--- src/rtl/mem_wb_buffer_pkg.sv ---
// mem_wb_buffer_pkg: shared pipeline widths, zero-register constant and write-back entry type
package mem_wb_buffer_pkg;
    localparam int DATA_W = 32;
    localparam int REG_AW = 5;
    localparam logic [REG_AW-1:0] REG_ZERO = '0;
    typedef struct packed {
        logic              reg_write;
        logic [DATA_W-1:0] write_data;
        logic [REG_AW-1:0] write_reg;
    } wb_entry_t;
endpackage

--- src/rtl/wb_skid_reg.sv ---
// wb_skid_reg: generic two-entry valid/ready skid register (main = head, skid = overflow)
module wb_skid_reg #(
    parameter int W = 38
) (
    input  logic         clk,
    input  logic         rst,
    input  logic         flush,
    input  logic         in_valid,
    output logic         in_ready,
    input  logic [W-1:0] in_data,
    output logic         out_valid,
    input  logic         out_ready,
    output logic [W-1:0] out_data
);
    logic         main_valid_q, main_valid_d, skid_valid_q, skid_valid_d;
    logic [W-1:0] main_q, main_d, skid_q, skid_d;
    logic         accept, consume;
    always_comb begin
        in_ready     = !skid_valid_q && !rst;
        out_valid    = main_valid_q;
        out_data     = main_q;
        accept       = in_valid && in_ready;
        consume      = main_valid_q && out_ready;
        main_valid_d = main_valid_q;
        skid_valid_d = skid_valid_q;
        main_d       = main_q;
        skid_d       = skid_q;
        if (consume) begin
            main_valid_d = skid_valid_q || accept;
            main_d       = skid_valid_q ? skid_q : (accept ? in_data : main_q);
            skid_valid_d = 1'b0;
        end else if (accept) begin
            main_valid_d = 1'b1;
            skid_valid_d = main_valid_q;
            main_d       = main_valid_q ? main_q : in_data;
            skid_d       = main_valid_q ? in_data : skid_q;
        end
        if (flush) begin
            main_valid_d = 1'b0;
            skid_valid_d = 1'b0;
        end
    end
    always_ff @(posedge clk) begin
        if (rst) begin
            main_valid_q <= 1'b0;
            skid_valid_q <= 1'b0;
            main_q       <= '0;
            skid_q       <= '0;
        end else begin
            main_valid_q <= main_valid_d;
            skid_valid_q <= skid_valid_d;
            main_q       <= main_d;
            skid_q       <= skid_d;
        end
    end
endmodule

--- src/rtl/mem_wb_buffer.sv ---
// mem_wb_buffer: MEM/WB skid pipeline register with write-back select; MEM_WB_FWD_EN adds forwarding taps
module mem_wb_buffer
    import mem_wb_buffer_pkg::*;
#(
    parameter int DATA_W = mem_wb_buffer_pkg::DATA_W,
    parameter int REG_AW = mem_wb_buffer_pkg::REG_AW
) (
    input  logic              clk,
    input  logic              rst,
    input  logic              in_valid,
    output logic              in_ready,
    input  logic              in_reg_write,
    input  logic              in_mem_to_reg,
    input  logic [DATA_W-1:0] in_rd_data,
    input  logic [DATA_W-1:0] in_alu_result,
    input  logic [REG_AW-1:0] in_write_reg,
    input  logic              flush,
    output logic              out_valid,
    input  logic              out_ready,
    output logic              out_reg_write,
    output logic [DATA_W-1:0] out_write_data,
`ifdef MEM_WB_FWD_EN
    output logic [REG_AW-1:0] out_write_reg,
    output logic              fwd_en,
    output logic [REG_AW-1:0] fwd_reg,
    output logic [DATA_W-1:0] fwd_data
`else
    output logic [REG_AW-1:0] out_write_reg
`endif
);
    localparam int PW = 1 + DATA_W + REG_AW;
    logic [PW-1:0]     cap, head;
    logic [DATA_W-1:0] cap_data;
    logic              cap_we, head_we;
    always_comb begin
        cap_data = in_mem_to_reg ? in_rd_data : in_alu_result;
        cap_we   = in_reg_write && (in_write_reg != REG_AW'(REG_ZERO));
        cap      = {cap_we, cap_data, in_write_reg};
        {head_we, out_write_data, out_write_reg} = head;
        out_reg_write = out_valid && head_we;
    end
    wb_skid_reg #(.W(PW)) u_skid (
        .clk      (clk),
        .rst      (rst),
        .flush    (flush),
        .in_valid (in_valid),
        .in_ready (in_ready),
        .in_data  (cap),
        .out_valid(out_valid),
        .out_ready(out_ready),
        .out_data (head)
    );
`ifdef MEM_WB_FWD_EN
    assign fwd_en   = out_valid && out_reg_write;
    assign fwd_reg  = out_write_reg;
    assign fwd_data = out_write_data;
`endif
endmodule

--- config.mk ---
export PLATFORM = ihp-sg13g2
export DESIGN_NAME = mem_wb_buffer
export DESIGN_NICKNAME = d
export VERILOG_FILES = /design/src/rtl/mem_wb_buffer_pkg.sv /design/src/rtl/wb_skid_reg.sv /design/src/rtl/mem_wb_buffer.sv
export SDC_FILE = /design/constraint.sdc
export NUM_CORES = 1
export LEC_CHECK = 0
export ABC_CLOCK_PERIOD_IN_PS = 2100
export BUFFER_PORTS_ARGS = -buffer_cell sg13g2_buf_4
export CORE_UTILIZATION = 37
export CTS_CLUSTER_DIAMETER = 30
export DETAILED_ROUTE_END_ITERATION = 10
export PLACE_DENSITY = 0.62
export SYNTH_ARGS = -nofsm -noshare
export SYNTH_HDL_FRONTEND = slang
export SYNTH_SLANG_ARGS = --single-unit
--- constraint.sdc ---
create_clock -name clk -period 2.1 [get_ports clk]
set_clock_uncertainty 0.15 [all_clocks]
set_input_delay 0.42 -clock clk [delete_from_list [all_inputs] [get_ports clk]]
set_output_delay 0.42 -clock clk [all_outputs]
set_load 0.01 [all_outputs]
==> results by group, run 1 <==
Worst hold path
  – Hold Crit Start: u_skid.skid_q[37]
  – Hold Path Class: flip-flop to flip-flop
  – Min-Delay Endpoint: u_skid.skid_q[37]
  – Hold-critical path depth: 2

Synth
  – Multiplexer area fraction after synthesis: 0.160
  – Largest family of logic cells by synthesized area: simple AND/OR/NAND/NOR gates
  – Post-Syn Area per Cell: 17.8 um^2
  – Synth Register Bits: 78
  – Sequential share of the synthesized area: 0.489
  – Synth warnings: 1
  – Mapped cell area: 0.00782 mm^2
  – Post-synthesis cell type count: 28
  – Xor and xnor area share after synthesis: 0
  – Simple logic cell fraction of the synthesized area: 0.177
  – Compound-gate portion of the synthesized area: 0.0763
  – Post-Syn Instances: 438

GRT
  – Tot GR Track Use: 0.0647
  – Global-route wire length before repair: 23800 um
  – Grt ovf: 0
  – Largest net degree at the start of global routing: 17
  – Vias in the first global route: 3579
  – Initial antenna violation count: 0

Placement
  – DP HPWL: 12400 um
  – Dpl cells: 598
  – Port bufs: 115
  – Routability cong.: 0.537

Power and ir drop
  – Clock Power Share: 0.396
  – Switching Share: 0.157
  – P_sw: 0.643 mW
  – P_leak: 726 nW
  – Part of the power in registers: 0.518
  – Internal: 3.44 mW
  – Power per cell area: 395 mW/mm^2
  – Worst VDD drop: 7950 uV
  – Logic gate share of total power: 0.086

Worst setup path
  – Req. time, crit path: 2.13 ns
  – Setup CP Type: flip-flop to flip-flop
  – FF-to-FF End: u_skid.out_data[33]
  – CP max FO: 8
  – Crit path DAT: 1.55 ns
  – Reg2Reg Launch Point: u_skid.out_valid
  – R2R Setup Slk: 0.58 ns
  – Path depth of the worst reg2reg path: 6
  – Crit path launch: u_skid.out_valid
  – CP endpoint kind: flip-flop
  – Worst setup SP type: flip-flop

CTS
  – Clk buf depth: 2
  – CTS root buf: buf_8
  – CTS sink cnt: 78
  – Post-CTS setup buffer count: 0
  – # resized after CTS: 0
  – CTS buffer count: 17
  – CTS Hold Bufs: 0
  – Worst-path clk slew: 0.03 ns
  – TritonCTS clock tree: done
  – H-Tree Depth: 4
  – Worst-Skew Late Latency: 0.29 ns

Final layout
  – Final Non-Filler Cells: 617
  – Reg area: 0.00382 mm^2
  – Fillers: 1193
  – Fraction of layout instances using a drive strength above 1: 0.237
  – Footprint of the multi-input gates: 0.00323 mm^2
  – Ant diodes: 0
  – P&R area growth vs syn: 32.4%
  – Nets: 693
  – Most common cell after layout, fill and taps aside: buf_4
  – Most frequent cells in the layout: 115 x buf_4, 78 x dfrbpq_1, 78 x tiehi

Floorplan
  – Chip Width: 180 um
  – Tapcells: 0
  – Die area: 0.0325 mm^2
  – Placeable core region: 0.0208 mm^2
  – Initial Utilization: 0.375
  – Site row count: 38
  – Die H: 180 um
  – Ports: 116

Timing
  – Final period util: 0.725
  – Period minus WS final: 1.52 ns
  – Max-fanout violation count: 1
  – Final setup viols: 0
  – Worst-margin pin slew: 0.280 ns
  – Final Hold Fails: 0
  – RSZ-0062 raised after global routing: false
  – Setup TNS: 0 ns
  – Worst relative slew slack: 0.888
  – Fin. max-slew vios: 0
  – Max Clock Freq: 657 MHz

Drt
  – Drt drc: 0
  – Drt wl/cell: 24.5 um
  – Antenna Nets Post-Route: 0
  – Pre-Repair DR Iteration Count: 4
  – Number of DRC markers in iteration 0: 99
  – Routed vias/inst: 5.19
  – Total number of vias: 3200
  – Drt total wl: 15100 um

Run status
  – Status: finished, violations left
  – Failing checks: max-fanout violations

Flow run
  – Max-cap viol count: 0
==> worst max-delay path, stage by stage, from the launching register on <==
cell and delay, ns:
dfrbpq_1 0.31, nand3_1 0.27, buf_1 0.19, buf_2 0.17, mux2_1 0.15, and2_1 0.08
a21o_1 0.10
==> Yosys cell counts <==
library cell / n / area share
a21o_1: 32 / 0.052
a21oi_1: 7 / 0.0081
a221oi_1: 2 / 0.0037
a22oi_1: 4 / 0.0056
and2_1: 34 / 0.039
buf_1: 45 / 0.042
buf_16: 1 / 0.0058
buf_2: 9 / 0.010
buf_4: 5 / 0.0093
buf_8: 9 / 0.027
dfrbpq_1: 78 / 0.49
inv_1: 2 / 0.0014
inv_2: 1 / 0.00093
mux2_1: 69 / 0.16
nand2_1: 13 / 0.012
nand2_2: 1 / 0.0014
nand2b_1: 2 / 0.0023
nand3_1: 2 / 0.0023
nor2_1: 72 / 0.067
nor2_2: 1 / 0.0014
nor2b_1: 5 / 0.0058
nor3_1: 32 / 0.037
nor4_1: 1 / 0.0014
nor4_2: 1 / 0.0028
o21ai_1: 6 / 0.0070
or2_1: 2 / 0.0023
or4_1: 1 / 0.0019
tiehi: 1 / 0.00093
==> power by group through the flow <==
stage / Combinational, mW / Sequential [mW] / Clock [mW]
2_1_floorplan: 0.205 / 2.12 / 0
3_3_place_gp: 0.349 / 2.13 / 0
3_5_place_dp: 0.354 / 2.13 / 0
4_1_cts: 0.355 / 2.12 / 1.65
5_1_grt: 0.387 / 2.12 / 1.71
6_report: 0.350 / 2.12 / 1.62
==> stage by stage <==
stage	power [mW]	setup WS [ns]	area [um^2]	hold WS (ns)	util
after floorplan	2.33	0.604	8380	0.127	-
after global placement	2.48	0.464	9590	0.138	0.461
after detailed placement	2.49	0.420	9590	0.144	0.461
after CTS	4.12	0.571	10400	0.141	0.497
after global routing	4.21	0.473	10400	0.150	0.497
final	4.09	0.577	10400	0.149	0.497
==> state kept, by name, indices dropped and copies added (netlist names) <==
| register | cells |
|---|---|
| u_skid.out_valid | 1 |
| u_skid.skid_q | 38 |
| u_skid.out_data | 38 |
| u_skid.skid_valid_q | 1 |
==> kinds of logic after synthesis <==
family,after synthesis
compound gates,51
other cells,1
mux,69
buf+inv,72
simple gates,167
flops,78
==> layer usage <==
metal   wire length [um]  vias up  GRT usage
Metal3              6840       43      0.107
Metal5                 5        -          0
Metal1                 -     1784          -
Metal4               182        2   0.000686
Metal2              8090     1371      0.157
==> area by class of cell <==
class | count | share of cell area
tie cells | 78 | 0.0547
flip-flops and latches | 78 | 0.369
clock inverters | 2 | 0.00105
multi-input cells | 287 | 0.312
clock buffers | 17 | 0.0724
inverters | 3 | 0.00175
repair buffers | 152 | 0.189
==> worst max-delay path by stage <==
stage,end,slack [ns],cells after the start
floorplan,in_ready,0.60,4
CTS,u_skid.out_data[15],0.57,6
global route,u_skid.out_data[12],0.47,6
finish,u_skid.out_data[33],0.58,6
global placement,u_skid.out_data[35],0.46,7
detailed placement,u_skid.out_data[15],0.42,7
Power figures use the tool's default switching activity.
==> run 2, diff against run 1 <==
- ABC_CLOCK_PERIOD_IN_PS: 2100 -> 1430
- clock period: 2.1 -> 1.43 ns (I/O delays scaled with it)
==> results by group, run 2 (same netlist as run 1, synthesis figures left out) <==
Drt
  – Number of DRC markers in iteration 0: 126 (+27%)
  – Antenna Nets Post-Route: 0 (unchanged)
  – Drt drc: 0 (unchanged)
  – Routed vias/inst: 5.12 (-1.3%)
  – Drt total wl: 15000 um (-0.59%)
  – Total number of vias: 3208 (+0.25%)
  – Pre-Repair DR Iteration Count: 4 (unchanged)
  – Drt wl/cell: 24.0 um (-2.2%)

GRT
  – Vias in the first global route: 3534 (-1.3%)
  – Largest net degree at the start of global routing: 17 (unchanged)
  – Tot GR Track Use: 0.0635 (-0.00119)
  – Grt ovf: 0 (unchanged)
  – Initial antenna violation count: 0 (unchanged)
  – Global-route wire length before repair: 23500 um (-1.4%)

CTS
  – H-Tree Depth: 4 (unchanged)
  – Worst-Skew Late Latency: 0.29 ns (about the same)
  – CTS sink cnt: 78 (unchanged)
  – CTS root buf: buf_8
  – Worst-path clk slew: 0.03 ns (about the same)
  – TritonCTS clock tree: done
  – CTS buffer count: 17 (unchanged)
  – Clk buf depth: 2 (unchanged)

Placement
  – Placed Area: 0.00976 mm^2 (+1.7%)
  – Port bufs: 115 (unchanged)
  – DP Worst Slack: -0.0483 ns (-0.469 ns)
  – DP HPWL: 12300 um (-0.69%)
  – Routability cong.: 0.540 (+0.56%)

Worst setup path
  – Setup CP Type: flip-flop to output port
  – Worst setup SP type: flip-flop
  – Crit path launch: u_skid.out_valid
  – Req. time, crit path: 0.99 ns (-1.14 ns)
  – Reg2Reg Launch Point: u_skid.skid_valid_q
  – CP endpoint kind: output port
  – Crit path cell chain: buf_1 -> and2_1 -> buf_4
  – Buf/Inv on CP: 2 (unchanged)
  – CP max stage delay: 0.22 ns (-0.09 ns)
  – CP max FO: 6 (-2)
  – Slowest-stage cell, CP: dfrbpq_2
  – Crit path DAT: 0.87 ns (-0.68 ns)
  – CP top delay family: buffers and inverters

Timing
  – Final period util: 0.911
  – Final Hold Fails: 0 (unchanged)
  – Worst-margin pin slew: 0.265 ns (-0.0153 ns)
  – Final setup viols: 0 (unchanged)
  – Worst relative slew slack: 0.894 (+0.00609)
  – Setup TNS: 0 ns (unchanged)
  – RSZ-0062 raised after global routing: false
  – Max Clock Freq: 768 MHz
  – Max-fanout violation count: 1 (unchanged)
  – Fin. max-slew vios: 0 (unchanged)
  – Period minus WS final: 1.30 ns
  – Final WS setup: 0.128 ns (-0.450 ns)

Floorplan
  – Ports: 116 (unchanged)
  – Chip Width: 180 um (unchanged)
  – Tapcells: 0 (unchanged)
  – Site row count: 38 (unchanged)
  – Die area: 0.0325 mm^2 (unchanged)
  – Placeable core region: 0.0208 mm^2 (unchanged)
  – Die H: 180 um (unchanged)
  – Initial Utilization: 0.375 (unchanged)

Flow run
  – Max-cap viol count: 0 (unchanged)

Power and ir drop
  – Part of the power in registers: 0.517 (about the same)
  – P_sw: 0.940 mW (+46%)
  – Internal: 5.07 mW (+47%)
  – Worst VDD drop: 6560 uV (-18%)
  – Logic gate share of total power: 0.088 (+0.002)
  – Clock Power Share: 0.395 (about the same)
  – Switching Share: 0.156 (-0.000885)
  – P_leak: 718 nW (-1.1%)
  – Power per cell area: 569 mW/mm^2 (+44%)

Final layout
  – Ant diodes: 0 (unchanged)
  – P&R area growth vs syn: 35.0%
  – Most common cell after layout, fill and taps aside: buf_4
  – Final Cell Area: 0.0106 mm^2 (+1.9%)
  – Most frequent cells in the layout: 118 x buf_4, 78 x tiehi, 76 x dfrbpq_1
  – Nets: 703 (+1.4%)
  – Fraction of layout instances using a drive strength above 1: 0.252 (+0.0154)

Worst hold path
  – Hold Path Class: input port to flip-flop
  – Hold Crit Start: in_write_reg[0]

Run status
  – Status: finished, violations left
  – Failing checks: max-fanout violations
## run 2: what timing repair did
item / CTS / global route
setup buffers: 0 / 1
resized for setup: 0 / 5
endpoints found under the setup margin: 0 / 16
hold buffers: 0 / 0
## run 2: final cells by class
class / instances / area [um^2]
Clock inverter: 2 / 10.9
Fill cell: 1198 / 10300
Multi-Input combinational cell: 287 / 3240
Inverter: 3 / 18.1
Clock buffer: 17 / 749
Sequential cell: 78 / 3820
Tie cell: 78 / 566
Timing Repair Buffer: 162 / 2150
## run 2: stage by stage
stage	hold slack (ns)	total power [mW]	util	std cells
after floorplan	0.127	3.42	-	515
after global placement	0.137	3.65	0.469	607
after detailed placement	0.144	3.66	0.469	607
after CTS	0.00757	6.05	0.505	626
after global routing	0.00773	6.19	0.507	627
final	0.0246	6.01	0.507	627
## run 2: layer usage
layer | part of all wire | wire length, um | vias up | global-route usage
Metal1 | - | - | 1800 | -
Metal3 | 0.45 | 6790 | 20 | 0.105
Metal2 | 0.54 | 8170 | 1388 | 0.154
Metal4 | 0.0041 | 62 | 0 | 0
Metal5 | 0 | 0 | - | 0
## run 2: worst register-to-register path, stage by stage, from the launching register on
cell and delay (ns):
dfrbpq_2 0.21, or2_1 0.15, a221oi_1 0.18, buf_1 0.12, buf_1 0.12, buf_8 0.10
and2_1 0.09, a21o_1 0.06
## run 2: final timing paths
path,endpoint,slack (ns),depth (start not counted)
worst min register to register,u_skid.skid_q[3],0.15,2
worst min-delay path,u_skid.skid_q[0],0.02,3
worst max register to register,u_skid.out_data[32],0.14,7
worst max-delay path,out_reg_write,0.13,3
## run 2: power groups by stage
stage          sequential (mW)  combinational, mW  clock (mW)
4_1_cts                   3.11              0.531        2.41
2_1_floorplan             3.11              0.301           0
3_3_place_gp              3.13              0.524           0
5_1_grt                   3.11              0.582        2.49
3_5_place_dp              3.13              0.529           0
6_report                  3.11              0.531        2.37
==> run 3, diff against run 2 <==
- CELL_PAD_IN_SITES_DETAIL_PLACEMENT: default -> 1
- CELL_PAD_IN_SITES_GLOBAL_PLACEMENT: default -> 1
- PLACE_DENSITY: 0.62 -> 0.74
==> results by group, run 3 (same netlist as run 1, synthesis figures left out) <==
Run status
  – Status: finished, violations left
  – Failing checks: max-fanout violations

Final layout
  – Reg area: 0.00382 mm^2 (about the same)
  – P&R area growth vs syn: 34.7%
  – Most common cell after layout, fill and taps aside: buf_4
  – Footprint of the multi-input gates: 0.00323 mm^2 (-0.11%)
  – Fraction of layout instances using a drive strength above 1: 0.248 (-0.00397)
  – Ant diodes: 0 (unchanged)
  – Most frequent cells in the layout: 120 x buf_4, 78 x tiehi, 77 x dfrbpq_1
  – Final design utilization: 0.506 (-0.00105)
  – Nets: 709 (+0.85%)
  – Fillers: 1395 (+16%)
  – Final Cell Area: 0.0105 mm^2 (-0.21%)

GRT
  – Grt ovf: 0 (unchanged)
  – Vias in the first global route: 3637 (+2.9%)
  – Global-route wire length before repair: 25700 um (+9.2%)
  – Largest net degree at the start of global routing: 17 (unchanged)
  – Tot GR Track Use: 0.0700 (+0.00647)
  – Initial antenna violation count: 0 (unchanged)

Worst setup path
  – Slowest-stage cell, CP: dfrbpq_1
  – CP endpoint kind: flip-flop
  – Crit path cell chain: nand3_1 -> buf_4 -> buf_2 -> mux2_1 -> and2_1 -> a21o_1
  – Req. time, crit path: 1.46 ns (+0.47 ns)
  – CP max FO: 8 (+2)
  – CP max stage delay: 0.25 ns (+0.03 ns)
  – Buf/Inv on CP: 2 (unchanged)
  – CP top delay family: buffers and inverters
  – Worst setup SP type: flip-flop
  – Setup CP Type: flip-flop to flip-flop
  – Crit path DAT: 1.35 ns (+0.48 ns)

CTS
  – CTS sink cnt: 78 (unchanged)
  – H-Tree Depth: 4 (unchanged)
  – CTS buffer count: 17 (unchanged)
  – Post-CTS setup buffer count: 0 (unchanged)
  – # resized after CTS: 0 (unchanged)
  – CTS Hold Bufs: 0 (unchanged)
  – Worst-Skew Late Latency: 0.29 ns (about the same)
  – Worst-path clk slew: 0.03 ns (about the same)
  – Clk buf depth: 2 (unchanged)
  – TritonCTS clock tree: done
  – CTS root buf: buf_8

Timing
  – Final period util: 0.925 (+0.0145)
  – Final Hold Fails: 0 (unchanged)
  – Final setup viols: 0 (unchanged)
  – Final WS setup: 0.107 ns (-0.0207 ns)
  – Period minus WS final: 1.32 ns (+0.0207 ns)
  – Worst-margin pin slew: 0.254 ns (-0.0114 ns)
  – Worst relative slew slack: 0.899 (+0.00455)
  – Fin. max-slew vios: 0 (unchanged)
  – RSZ-0062 raised after global routing: false
  – Max Clock Freq: 756 MHz (-1.6%)
  – Max-fanout violation count: 1 (unchanged)

Drt
  – Drt drc: 0 (unchanged)
  – Drt total wl: 16500 um (+9.7%)
  – Metal3 wire length: 6580 um (-3.1%)
  – Antenna Nets Post-Route: 0 (unchanged)
  – Metal4 WL post-DR: 118 um (+90%)
  – Drt wl/cell: 26.0 um (+8.7%)
  – Number of DRC markers in iteration 0: 165 (+31%)
  – Wire length on Metal2: 9780 um (+20%)
  – Routed vias/inst: 5.21 (+1.8%)
  – Total number of vias: 3298 (+2.8%)
  – Pre-Repair DR Iteration Count: 4 (unchanged)

Floorplan
  – Tapcells: 0 (unchanged)
  – Placeable core region: 0.0208 mm^2 (unchanged)
  – Initial Utilization: 0.375 (unchanged)
  – Site row count: 38 (unchanged)
  – Ports: 116 (unchanged)
  – Die H: 180 um (unchanged)
  – Chip Width: 180 um (unchanged)
  – Die area: 0.0325 mm^2 (unchanged)

Flow run
  – Max-cap viol count: 0 (unchanged)

Placement
  – Placed Area: 0.00976 mm^2 (about the same)
  – Port bufs: 115 (unchanged)
  – Routability cong.: 0.524 (-2.9%)
  – DP HPWL: 13600 um (+11%)
  – DP Worst Slack: -0.00744 ns (+0.0409 ns)

Worst hold path
  – Hold Path Class: input port to flip-flop

Power and ir drop
  – Power per cell area: 570 mW/mm^2 (+0.19%)
  – P_leak: 661 nW (-7.9%)
  – Worst VDD drop: 7240 uV (+10%)
## run 3: changes by cell type in the layout (fill, tap and decap cells not counted), sizes merged
cell / previous run / this run
buf: 179 / 185
## run 3: metrics by stage
step	TNS [ns]	total power, mW	hold slack (ns)	cells
floorplan	0	3.42	0.127	515
global placement	0	3.66	0.137	614
detailed placement	-0.0107	3.67	0.147	614
CTS	0	6.07	0.0111	633
global route	0	6.21	0.0114	633
finish	0	6.01	0.0247	633
## run 3: layer usage
layer,share of wire,vias to the layer above,track usage
Metal4,0.0072,0,0
Metal5,0,-,0
Metal1,-,1816,-
Metal2,0.59,1456,0.192
Metal3,0.40,26,0.0987
## run 3: worst paths after layout
check                                    startpoint                  end  slack (ns)  cells after the start
worst min-delay path                in_write_reg[0]     u_skid.skid_q[0]        0.02                      3
worst max register to register  u_skid.skid_valid_q  u_skid.out_data[15]        0.11                      6
worst max-delay path            u_skid.skid_valid_q  u_skid.out_data[15]        0.11                      6
worst min register to register     u_skid.skid_q[0]     u_skid.skid_q[0]        0.15                      2
## run 3: worst min-delay path: stages
cell and delay, ns:
buf_4 0.06, nand2_1 0.03, a21oi_1 0.05
## run 3: area by class of cell
class	instances	area share
Sequential cell	78	0.363
Clock inverter	2	0.00103
Clock buffer	17	0.0711
Timing Repair Buffer	168	0.202
Tie cell	78	0.0537
Inverter	3	0.00172
Multi-Input combinational cell	287	0.307
## run 3: where the power goes
| group | switching, mW | internal [mW] |
|---|---|---|
| clock network | 0.692 | 1.68 |
| registers | 0.0349 | 3.07 |
| logic | 0.214 | 0.319 |
| total | 0.941 | 5.07 |
